==> src/rtl/time_counter.sv <==
// ============================================================================
// Module   : time_counter
// Purpose  : HH:MM:SS BCD time of day advanced by 1 Hz tick edges, with
//            manual set mode. Optional hourly chime: TIME_COUNTER_CHIME_EN.
// Revision : 1.0  initial release
// ============================================================================
`default_nettype none

module time_counter #(
  parameter int MAX_HOUR  = 23,
  parameter int INIT_HOUR = 0,
  parameter int INIT_MIN  = 0
`ifdef TIME_COUNTER_CHIME_EN
  ,
  parameter int CHIME_SECS = 5
`endif
) (
  input  logic       clk,
  input  logic       rst_n,
  input  logic       clk_1HZ_in,
  input  logic       set_en,
  input  logic [1:0] set_sel,
  input  logic       set_inc,
  output logic [7:0] sec_bcd,
  output logic [7:0] min_bcd,
  output logic [7:0] hour_bcd,
  output logic       sec_tick,
  output logic       hour_chime
);

  localparam logic [7:0] C_MAX_HOUR_BCD  = {4'(MAX_HOUR / 10), 4'(MAX_HOUR % 10)};
  localparam logic [7:0] C_INIT_HOUR_BCD = {4'(INIT_HOUR / 10), 4'(INIT_HOUR % 10)};
  localparam logic [7:0] C_INIT_MIN_BCD  = {4'(INIT_MIN / 10), 4'(INIT_MIN % 10)};

  logic       r_prev_1hz;
  logic       r_prev_inc;
  logic       w_tick_edge;
  logic       w_inc_edge;
  logic       w_count;
  logic       w_set_inc;
  logic [7:0] w_sec_nxt;
  logic [7:0] w_min_nxt;
  logic [7:0] w_hour_nxt;

  function automatic logic [7:0] inc_bcd(input logic [7:0] v, input logic [7:0] last);
    if (v == last)
      return 8'h00;
    else if (v[3:0] == 4'd9)
      return {v[7:4] + 4'd1, 4'd0};
    else
      return {v[7:4], v[3:0] + 4'd1};
  endfunction

  assign w_tick_edge = clk_1HZ_in & ~r_prev_1hz;
  assign w_inc_edge  = set_inc & ~r_prev_inc;
  assign w_count     = w_tick_edge & ~set_en;
  assign w_set_inc   = w_inc_edge & set_en;

  // Counting carries across fields; set-mode increments wrap within one field.
  always_comb begin
    w_sec_nxt  = sec_bcd;
    w_min_nxt  = min_bcd;
    w_hour_nxt = hour_bcd;
    if (w_count) begin
      w_sec_nxt = inc_bcd(sec_bcd, 8'h59);
      if (sec_bcd == 8'h59) begin
        w_min_nxt = inc_bcd(min_bcd, 8'h59);
        if (min_bcd == 8'h59)
          w_hour_nxt = inc_bcd(hour_bcd, C_MAX_HOUR_BCD);
      end
    end else if (w_set_inc) begin
      case (set_sel)
        2'd0:    w_sec_nxt  = inc_bcd(sec_bcd, 8'h59);
        2'd1:    w_min_nxt  = inc_bcd(min_bcd, 8'h59);
        2'd2:    w_hour_nxt = inc_bcd(hour_bcd, C_MAX_HOUR_BCD);
        default: ;
      endcase
    end
  end

  // History registers reset high so an input already high at release is not an edge.
  always_ff @(posedge clk) begin
    if (!rst_n) begin
      r_prev_1hz <= 1'b1;
      r_prev_inc <= 1'b1;
      sec_bcd    <= 8'h00;
      min_bcd    <= C_INIT_MIN_BCD;
      hour_bcd   <= C_INIT_HOUR_BCD;
      sec_tick   <= 1'b0;
    end else begin
      r_prev_1hz <= clk_1HZ_in;
      r_prev_inc <= set_inc;
      sec_bcd    <= w_sec_nxt;
      min_bcd    <= w_min_nxt;
      hour_bcd   <= w_hour_nxt;
      sec_tick   <= w_count;
    end
  end

`ifdef TIME_COUNTER_CHIME_EN
  logic       r_chime;
  logic [7:0] r_chime_cnt;
  logic       w_rollover;

  assign w_rollover = w_count & (sec_bcd == 8'h59) & (min_bcd == 8'h59);

  // Counter holds the number of further ticks the chime survives.
  always_ff @(posedge clk) begin
    if (!rst_n) begin
      r_chime     <= 1'b0;
      r_chime_cnt <= 8'd0;
    end else if (w_rollover) begin
      r_chime     <= 1'b1;
      r_chime_cnt <= 8'(CHIME_SECS);
    end else if (set_en) begin
      r_chime     <= 1'b0;
      r_chime_cnt <= 8'd0;
    end else if (w_count && r_chime) begin
      if (r_chime_cnt <= 8'd1) begin
        r_chime     <= 1'b0;
        r_chime_cnt <= 8'd0;
      end else begin
        r_chime_cnt <= r_chime_cnt - 8'd1;
      end
    end
  end

  assign hour_chime = r_chime;
`else
  assign hour_chime = 1'b0;
`endif

endmodule

`default_nettype wire

==> config.mk <==
export PLATFORM = asap7
export DESIGN_NAME = time_counter
export DESIGN_NICKNAME = d
export VERILOG_FILES = /design/src/rtl/time_counter.sv
export SDC_FILE = /design/constraint.sdc
export NUM_CORES = 1
export LEC_CHECK = 0
export ABC_AREA = 1
export BUFFER_PORTS_ARGS = -buffer_cell BUFx2_ASAP7_75t_R
export CAP_MARGIN = 20
export CORE_MARGIN = 1
export CORE_UTILIZATION = 42
export CORNER = BC
export DETAILED_ROUTE_END_ITERATION = 8
export GPL_ROUTABILITY_DRIVEN = 0
export PLACE_DENSITY = 0.7
export SETUP_SLACK_MARGIN = 5.0
export SYNTH_ARGS = -nofsm -noshare
export SYNTH_HDL_FRONTEND = slang
export SYNTH_SLANG_ARGS = --single-unit
==> constraint.sdc <==
# times in ps, capacitances in fF
create_clock -name clk -period 185 [get_ports clk]
set_clock_uncertainty 5 [all_clocks]
set_input_delay 55.5 -clock clk [delete_from_list [all_inputs] [get_ports clk]]
set_output_delay 55.5 -clock clk [all_outputs]
set_load 10 [all_outputs]
# Word level (Yosys, flattened, before mapping)
# Index checks and enable logic that the tools add are counted.
word_totals:
  reg_bits: 27
  in_bits: 7
classes:
  reduce_logical: 8
  n_bitwise: 7
  add_sub_neg: 6
  n_mux: 18
  eq_ne: 10
ops:
  columns: ["cell", "count"]
  rows:
  - ["$mux 8", 18]
  - ["$add 4x1->4 const B", 6]
  - ["$eq 8x7->1 const B", 2]
  - ["$eq 4x4->1 const B", 3]
  - ["$eq 8x6->1 const B", 1]
  - ["$reduce_bool 2->1", 4]
  - ["$and 1x1->1", 4]
  - ["$ne 2x1->1 const B", 2]
  - ["$reduce_and 4->1", 1]
  - ["$not 1->1", 3]
  - ["$reduce_and 3->1", 1]
  - ["$eq 2x1->1 const B", 1]
  - ["$eq 2x2->1 const B", 1]
  - ["$logic_not 2->1", 1]
  - ["$reduce_and 2->1", 1]

# Logic depth before layout (Yosys ltp)
# Gate-level depths: netlist (run 1).
logic_depth:
  ltp_word: 6
  ltp_mapped: 8
  depth_no_buf: 8

# Worst setup path after synthesis (run 1)
# OpenSTA, ideal clock, no wires.
synth_path:
  path_kind: "register to register"
  from: "register min_bcd[1]"
  to: "register hour_bcd[0]"
  t_arrival_ps: 183.6
  slack_ps: -19.0
  required_time_ps: 164.6
  n_path_buf: 0
  synth_period_minus_slack_ps: 204.0
  stages_incl_launch_ff: 9
  cell_sequence: "DFFHQNx1 > INVx5 > NOR2x2 > NAND2x2 > NOR2x2 > AOI21x1 > NOR2x2 > XOR2x1 > NOR2x2"
synth_between:
  elab_chain_cells: 3
synth_lines:
  columns: ["element", "line_no", "source"]
  rows:
  - ["from (decl)", "25", "output logic [7:0] min_bcd,"]
  - ["from (signal assigned)", "94", "min_bcd <= w_min_nxt;"]
  - ["$eq 8x7->1", "68", "if (min_bcd == 8'h59)"]
  - ["$ne 2x1->1 (no source line)", null, null]
  - ["$reduce_and 4->1 (no source line)", null, null]
  - ["to (signal assigned)", "95", "hour_bcd <= w_hour_nxt;"]
  - ["to (decl)", "26", "output logic [7:0] hour_bcd,"]
# Every way passes these cells.
# A chain may end at the register's enable or synchronous reset.

# Worst setup path after layout (run 1)
layout_path:
  from: "register sec_bcd[0]"
  to: "output port sec_bcd[0]"
layout_lines:
  columns: ["element", "line_no", "source"]
  rows:
  - ["from (decl)", "24", "output logic [7:0] sec_bcd,"]
  - ["from (signal assigned)", "93", "sec_bcd <= w_sec_nxt;"]
# No word-level cell between the ends.

==> flow_metrics.tcl, run 1 <==
set metrics [dict create \
    final-hold-violation-count 0 \
    synth_area_per_cell_um2 0.1227 \
    synth_cell_types 31 \
    layout.nets 348 \
    grtUsagem3 0.1503 \
    wl_um 555 \
    synth_seq_cells 27 \
    cp_top_family "flip-flops" \
    cts_tree "done" \
    end_kind "output pin" \
    coreArea_um2 63.00 \
    arrival_ps 125 \
    antennaDiodeCount 0 \
    numCtsBuffers 3 \
    fmax_mhz 5402 \
    initial_core_util 0.4383 \
    synth-seq-area-share 0.2851 \
    drtIter0Drc 43 \
    grt_max_degree 16 \
    fillers 291 \
    final_area_um2 42.49 \
    holdWs_ps 23.69 \
    slew_headroom 0.8865 \
    powerDensity_mw_per_mm2 9490 \
    final_cell_mix "BUFx3, BUFx6f, NAND2x1" \
    status "finished with violations" \
    drive_gt1_frac 0.5794 \
    viasPerCell 5.570 \
    m2_usage 0.1393 \
    clockRootBuffer "BUFx2" \
    grt_pass1_wl_um 924 \
    io_pins 33 \
    violations "setup timing" \
    wire_per_inst_um 1.394 \
    use_m4 0.02190 \
    finalCritPeriodShare 1.001 \
    dpl_cell_area_um2 34.13 \
    layout_commonest_cell "BUFx3" \
    rsz0062_at_grt "true" \
    setup_viol_count_final 1 \
    port_buffers 31 \
    holdCritPathClass "in2reg" \
    dr_total_vias 2217 \
    crit_path_start_kind "flop" \
    first_pass_iters 2 \
    synth_area_um2 27.62 \
    tightest_slew_ps 36.32 \
    drc_errors 0 \
    syn_inst 225 \
    rows 29 \
    die_w_um 10.11 \
    setup_ws_ps -0.1242 \
    crit_buf_inv 3 \
    grt_pass1_vias 2185 \
    grt_use_total 0.06874 \
    cts.htree.levels 1 \
    clk_latency_ps 39 \
    leakagePower_nw 35.82 \
    preCtsSetupSlack_ps -20.66 \
    postRouteAntennaNets 0 \
    die_area_um2 102.2 \
    critical_path_class "reg2out" \
    clk_path_buf_depth 2 \
    critical_path.max_stage_delay_ps 45 \
    slowest_stage "DFFHQNx1" \
    synth_warnings 1 \
    path_clk_slew_ps 35 \
    grt_busiest_layer "M3" \
    clock_sinks 27 \
    drv_cap 0 \
    ir_drop_v 0.004058 \
    syn2layout_area_growth_pct 53.85 \
    path_max_fanout 2 \
    grt_overflow_total 0 \
    dieHeight_um 10.11 \
    required_ps 125 \
    crit_chain "BUFx3, INVx3, BUFx6f" \
    syn-num-nets 232 \
    period_needed_ps 185.1 \
    dp_hpwl_um 374.6 \
    final_max_slew_viol_count 0 \
]
## per-layer routing
metal	wire length, µm	vias up
M7	0	-
M6	0	0
M5	18	0
M4	34	21
M3	292	84
M2	210	1177
M1	-	935
## cells in the mapped netlist
library cell	instances	area share
AND3x1	11	0.035
BUFx2	3	0.0079
INVx2	7	0.015
TIELOx1	1	0.0016
INVx5	1	0.0037
AND2x2	3	0.0095
AO21x1	6	0.019
DFFHQNx1	27	0.29
XOR2x1	2	0.013
AND4x1	2	0.0074
INVx3	2	0.0053
INVx1	28	0.044
XOR2x2	9	0.052
OR3x1	1	0.0032
NAND2x1	28	0.089
INVx4	1	0.0032
NAND3x2	1	0.011
NAND2x2	4	0.021
NOR2x2	8	0.042
AO21x2	1	0.0037
NAND3x1	9	0.052
AOI211x1	1	0.0063
OA21x2	4	0.015
AOI21x1	21	0.089
OR4x1	3	0.011
AND2x4	1	0.0053
OR2x2	3	0.0095
OAI21x1	13	0.055
BUFx6f	1	0.0053
NOR2x1	20	0.063
NOR3x1	3	0.017
## tightest hold or removal path: stages
cell	delay (ps)
BUFx2	14
OAI21x1	6
AOI211x1	6
## sequential cells by signal, summed over array words and instances (netlist names)
| signal | count |
|---|---|
| r_prev_1hz | 1 |
| sec_bcd | 8 |
| min_bcd | 8 |
| sec_tick | 1 |
| hour_bcd | 8 |
| r_prev_inc | 1 |
## power by group
| group | switching, mW | internal [mW] |
|---|---|---|
| sequential | 0.00128 | 0.221 |
| clock | 0.0714 | 0.0594 |
| combinational | 0.0295 | 0.0207 |
## logic make-up after synthesis
group | after synthesis | share of synthesized area
buffers and inverters | 43 | 0.08448
AOI/OAI and AO/OA | 46 | 0.1874
other | 1 | 0.001584
DFF | 27 | 0.2851
and+or+nand+nor | 97 | 0.3765
xor gates and xnor gates | 11 | 0.06494
## final timing paths
path,to,depth (start not counted),slack [ps],start
worst max-delay path,sec_bcd[0],3,-0.1,sec_bcd[0]
worst min-delay path,sec_bcd[1],3,24,rst_n
worst max register to register,hour_bcd[5],10,8,min_bcd[1]
worst min register to register,sec_bcd[7],3,52,sec_bcd[7]
## through the flow
step | power [mW] | instances | setup TNS, ps | utilization
final | 0.4032 | 398 | -0.1242 | 0.6744
after CTS | 0.4037 | 382 | -0.5692 | 0.6411
after global placement | 0.2741 | 338 | -311.9 | 0.5418
after floorplan | 0.2601 | 225 | -48.63 | -
after detailed placement | 0.2743 | 338 | -360.6 | 0.5418
after global routing | 0.4133 | 398 | -18.90 | 0.6744
## layout make-up
type | instances | area [µm²] | share of cell area
multi-input combinational | 154 | 18.18 | 0.4279
timing repair buffer | 115 | 11.88 | 0.2797
sequential | 27 | 7.990 | 0.1881
inverter | 39 | 2.245 | 0.05285
tap | 58 | 1.691 | 0.03981
clock buffer | 4 | 0.4520 | 0.01064
tie | 1 | 0.04374 | 0.001030
## repair_timing
action                                  4_1_cts  5_1_grt
endpoints found under the setup margin       38       30
setup buffers                                40       17
pin swaps                                     3       10
gates resized for setup                      92        9
hold buffers                                  0        0
No activity file was read; power rests on OpenSTA's default activity.
==> run 2, diff against run 1 <==
--- a/config.mk
+++ b/config.mk
@@ -13,7 +13,8 @@
 export CORNER = BC
 export DETAILED_ROUTE_END_ITERATION = 8
 export GPL_ROUTABILITY_DRIVEN = 0
-export PLACE_DENSITY = 0.7
+export GPL_TIMING_DRIVEN = 0
+export PLACE_DENSITY = 0.68
 export SETUP_SLACK_MARGIN = 5.0
 export SYNTH_ARGS = -nofsm -noshare
 export SYNTH_HDL_FRONTEND = slang
==> constraint.sdc (replaced) <==
# times in ps, capacitances in fF
create_clock -name clk -period 215 [get_ports clk]
set_clock_uncertainty 5 [all_clocks]
set_input_delay 64.5 -clock clk [delete_from_list [all_inputs] [get_ports clk]]
set_output_delay 64.5 -clock clk [all_outputs]
set_load 10 [all_outputs]
==> run 2 against run 1 <==
Against the previous run: the flow now finishes without violations; global-route usage shrank 1.2 points; cell area fell by 22%; die area unchanged; worst setup slack gained 10 ps; critical path depth decreased by 1; largest cell class unchanged.
==> flow_metrics.tcl, run 2 (same netlist as run 1, synthesis figures left out) <==
set metrics [dict create \
    syn2layout_area_growth_pct 20.59 \
    holdCritStartpoint "rst_n" \
    crit_path_start_kind "flop" \
    preCtsSetupSlack_ps -10.10 \
    wl_m4_um 27 \
    final_max_slew_viol_count 0 \
    required_ps 146 \
    power_mw 0.3096 \
    grt_pass1_vias 1817 \
    drive_gt1_frac 0.3869 \
    final_cell_mix "BUFx2, NAND2x1, INVx1" \
    layout.nets 282 \
    coreArea_um2 63.00 \
    drv_cap 0 \
    cts_hold_buf 0 \
    arrival_ps 135 \
    top_regs "hour_bcd: 8 flops, min_bcd: 8 flops, sec_bcd: 8 flops" \
    io_pins 33 \
    grt_use_total 0.05677 \
    holdCritPathClass "in2reg" \
    clk_path_buf_depth 2 \
    path_clk_slew_ps 35 \
    fmax_mhz 4881 \
    path_max_fanout 5 \
    clock_sinks 27 \
    rsz0062_at_grt "false" \
    die_area_um2 102.2 \
    register_area_um2 7.975 \
    drtIter0Drc 30 \
    wl_m3_um 203 \
    viasPerCell 5.608 \
    ir_drop_v 0.003051 \
    die_w_um 10.11 \
    drc_errors 0 \
    end_kind "output pin" \
    grt_pass1_wl_um 762 \
    layout_commonest_cell "BUFx2" \
    rows 29 \
    postRouteAntennaNets 0 \
    dpl_cell_area_um2 31.57 \
    final_area_um2 33.30 \
    antennaDiodeCount 0 \
    dieHeight_um 10.11 \
    status "completed" \
    finalCritPeriodShare 0.9529 \
    multiInputGateArea_um2 17.36 \
    critical_path_class "reg2out" \
    period_needed_ps 204.9 \
    setup-tns-final_ps 0 \
    clockRootBuffer "BUFx2" \
    slew_headroom 0.7551 \
    wl_m2_um 205 \
    dp_hpwl_um 339.1 \
    first_pass_iters 2 \
    grt_overflow_total 0 \
    leakagePower_nw 22.76 \
    final_cells 332 \
    tightest_slew_ps 78.37 \
    clk_latency_ps 38 \
    r2r_end "min_bcd[0]" \
    fillers 377 \
    initial_core_util 0.4383 \
    r2r_cells 7 \
    cts.htree.levels 1 \
    r2r-start "sec_bcd[4]" \
    grt_max_degree 15 \
    holdPathStages 3 \
    numCtsBuffers 3 \
    final-hold-violation-count 0 \
    setup_ws_ps 10.13 \
    wl_um 451 \
    dr_total_vias 1862 \
    r2r_slack_ps 15 \
    wire_per_inst_um 1.358 \
    port_buffers 31 \
    placed_cells 314 \
    cts_tree "done" \
    startpoint "hour_bcd[0]" \
    powerDensity_mw_per_mm2 9297 \
    min_to "sec_bcd[1]" \
    setup_viol_count_final 0 \
]
[run 2: cell count changes in the layout (fill, tap and decap cells not counted), moves of 2 or more]
| cell | before | now |
|---|---|---|
| NOR2x2 | 10 | 8 |
| INVx3 | 7 | 2 |
| BUFx3 | 78 | 16 |
| NAND2x1 | 23 | 28 |
| BUFx4f | 2 | 0 |
| INVx2 | 16 | 8 |
| NAND3x2 | 4 | 1 |
| INVx1 | 14 | 27 |
| BUFx12f | 2 | 0 |
| NOR2x1 | 18 | 20 |
| NAND2x2 | 9 | 4 |
| BUFx6f | 26 | 2 |
| NAND3x1 | 6 | 9 |
| BUFx2 | 10 | 35 |
[run 2: where the power goes]
part	internal, mW	leakage [nW]	switching (mW)	total (mW)
sequential	0.190	4.72	0.00179	0.192
clock	0.0251	0.174	0.0597	0.0849
combinational	0.0107	17.9	0.0223	0.0329
[run 2: critical path: stages, from the launching register on]
cell      delay (ps)
DFFHQNx1          58
INVx2             11
BUFx2             27
[run 2: per-stage QoR]
stage / hold slack, ps / utilization
final: 32.32 / 0.5286
after global routing: 30.89 / 0.5286
after CTS: 31.93 / 0.5080
after detailed placement: 42.29 / 0.5010
after global placement: 41.97 / 0.5010
after floorplan: 40.42 / -
[run 2: what timing repair did]
| item | 4_1_cts | 5_1_grt |
|---|---|---|
| resized for setup | 4 | 7 |
| setup buffers | 1 | 13 |
| endpoints found under the setup margin | 4 | 11 |
[run 2: area by class of cell]
class,count,area share
Tap cell,58,0.05079
Buffer,4,0.01095
Timing Repair Buffer,45,0.1077
Multi-Input combinational cell,154,0.5215
Sequential cell,27,0.2395
Inverter,39,0.05954
Tie cell,1,0.001313
Clock buffer,4,0.008757
[run 2: how the worst max path moves through the flow]
stage | endpoint | slack (ps)
floorplan | hour_bcd[0] | 11
CTS | min_bcd[0] | 4
global route | hour_bcd[0] | 6
global placement | min_bcd[0] | -10
finish | hour_bcd[0] | 10
detailed placement | min_bcd[0] | -10
[run 2: per-layer routing]
metal	GRT usage	share of wire
M5	0.01606	0.031
M7	0	0
M2	0.1347	0.45
M4	0.01906	0.060
M6	0	0
M3	0.1064	0.45
==> run 3, diff against run 2 <==
--- a/config.mk
+++ b/config.mk
@@ -11,10 +11,12 @@
 export CORE_MARGIN = 1
 export CORE_UTILIZATION = 42
 export CORNER = BC
+export CTS_CLUSTER_SIZE = 10
 export DETAILED_ROUTE_END_ITERATION = 8
 export GPL_ROUTABILITY_DRIVEN = 0
 export GPL_TIMING_DRIVEN = 0
 export PLACE_DENSITY = 0.68
+export REMOVE_ABC_BUFFERS = 1
 export SETUP_SLACK_MARGIN = 5.0
 export SYNTH_ARGS = -nofsm -noshare
 export SYNTH_HDL_FRONTEND = slang
==> run 3 against run 2 <==
Against the previous run: non-clock buffer count shrank 4; critical path depth stayed put; sequential power about the same; combinational power down 3%; sequential share of layout area rose by 0.077 points; first-iteration DRC count rose by 43%; hold slack got worse by 2.5 ps; register-to-register slack hardly changed; global-route usage is 0.17 points lower.
==> flow_metrics.tcl, run 3 (same netlist as run 1, synthesis figures left out) <==
set metrics [dict create \
    setup_viol_count_final 0 \
    rsz0062_at_grt "true" \
    clockRootBuffer "BUFx2" \
    dr_total_vias 1875 \
    arrival_ps 138 \
    cp_top_family "flip-flops" \
    die_area_um2 102.2 \
    period_needed_ps 207.9 \
    wl_um 443 \
    r2r_cells 7 \
    rows 29 \
    power_mw 0.3708 \
    path_depth 2 \
    min_to "sec_bcd[1]" \
    holdPathStages 3 \
    ir_drop_v 0.003787 \
    fmax_mhz 4809 \
    dp_hpwl_um 331.7 \
    required_ps 146 \
    port_buffers 31 \
    grt_pass1_vias 1798 \
    postRouteAntennaNets 0 \
    holdWs_ps 29.81 \
    initial_core_util 0.4383 \
    final-hold-violation-count 0 \
    dpl_cell_area_um2 31.20 \
    crit_path_start_kind "flop" \
    wl_m2_um 179 \
    dieHeight_um 10.11 \
    grt_use_total 0.05506 \
    grt_pass1_wl_um 742 \
    clk_path_buf_depth 2 \
    slew_headroom 0.3391 \
    grt_max_degree 25 \
    coreArea_um2 63.00 \
    final_area_um2 33.32 \
    path_clk_slew_ps 38 \
    clock_sinks 27 \
    end_kind "output pin" \
    clk_latency_ps 40 \
    drv_cap 0 \
    finalCritPeriodShare 0.9671 \
    r2r-start "sec_bcd[4]" \
    syn2layout_area_growth_pct 20.64 \
    holdCritPathClass "in2reg" \
    grt_overflow_total 0 \
    path_max_fanout 4 \
    cts_tree "done" \
    viasPerCell 5.716 \
    wl_m3_um 215 \
    crit_buf_inv 2 \
    r2r_end "min_bcd[0]" \
    slowest_stage "DFFHQNx2" \
    drtIter0Drc 43 \
    drc_errors 0 \
    fillers 348 \
    tightest_slew_ps 211.5 \
    top_regs "hour_bcd: 8 flops, min_bcd: 8 flops, sec_bcd: 8 flops" \
    first_pass_iters 4 \
    wire_per_inst_um 1.351 \
    wl_m4_um 30 \
    holdCritStartpoint "rst_n" \
    io_pins 33 \
    leakagePower_nw 22.74 \
    critical_path_class "reg2out" \
    final_cell_mix "NAND2x1, BUFx2, INVx1" \
    powerDensity_mw_per_mm2 11130 \
    cts.htree.levels 1 \
    status "completed" \
    layout.nets 278 \
    antennaDiodeCount 0 \
    drive_gt1_frac 0.3852 \
    critical_path.max_stage_delay_ps 58 \
    final_max_slew_viol_count 0 \
    r2r_slack_ps 16 \
    numCtsBuffers 3 \
    crit_chain "INVx3, BUFx2" \
    die_w_um 10.11 \
]
## run 3: cell count changes in the layout (fill, tap and decap cells not counted), sizes merged
| cell | delta |
|---|---|
| BUF | -4 |
## run 3: what timing repair did
action | 4_1_cts | 5_1_grt
setup endpoints to repair | 8 | 13
setup buffers | 3 | 11
pin swaps | 0 | 0
endpoints found under the hold margin | 0 | 0
gates resized for setup | 7 | 9
gates cloned | 0 | 0
hold buffers | 0 | 0
## run 3: final cells by class
cell class	count	area [µm²]	area share
inverters	39	1.983	0.05952
multi-input cells	154	17.36	0.5212
tie cells	1	0.04374	0.001313
clock buffers	4	0.6561	0.01969
repair buffers	45	3.572	0.1072
flip-flops and latches	27	8.004	0.2403
well taps	58	1.691	0.05077
## run 3: worst max-delay path by stage
stage	slack, ps	endpoint	start
after global routing	4	min_bcd[0]	min_bcd[0]
final	7	min_bcd[0]	min_bcd[0]
after global placement	-17	hour_bcd[2]	rst_n
after floorplan	14	hour_bcd[0]	min_bcd[1]
after CTS	2	min_bcd[0]	min_bcd[0]
after detailed placement	-17	hour_bcd[2]	rst_n
## run 3: metrics by stage
stage	instances	utilization	TNS, ps	setup slack [ps]
3_3_place_gp	310	0.4953	-101.2	-17.15
3_5_place_dp	310	0.4953	-105.7	-17.40
2_1_floorplan	221	-	0	14.07
6_report	328	0.5288	0	7.075
4_1_cts	317	0.5115	0	2.006
5_1_grt	328	0.5288	0	3.739
## run 3: per-layer routing
metal,part of all wire,global-route usage,vias to the layer above
M5,0.041,0.01860,0
M3,0.49,0.1098,74
M2,0.40,0.1209,983
M4,0.068,0.01784,22
M7,0,0,-
M6,0,0,0
M1,-,-,796
## run 3: worst min-delay path, delay by kind of cell
family | cells | cell delay (ps)
buf+inv | 1 | 13
compound gates | 2 | 11
## run 3: power breakdown
part	internal (mW)	total, mW	switching [mW]
Clock	0.0815	0.147	0.0653
Sequential	0.190	0.192	0.00191
Combinational	0.00998	0.0319	0.0219
Total	0.282	0.371	0.0891
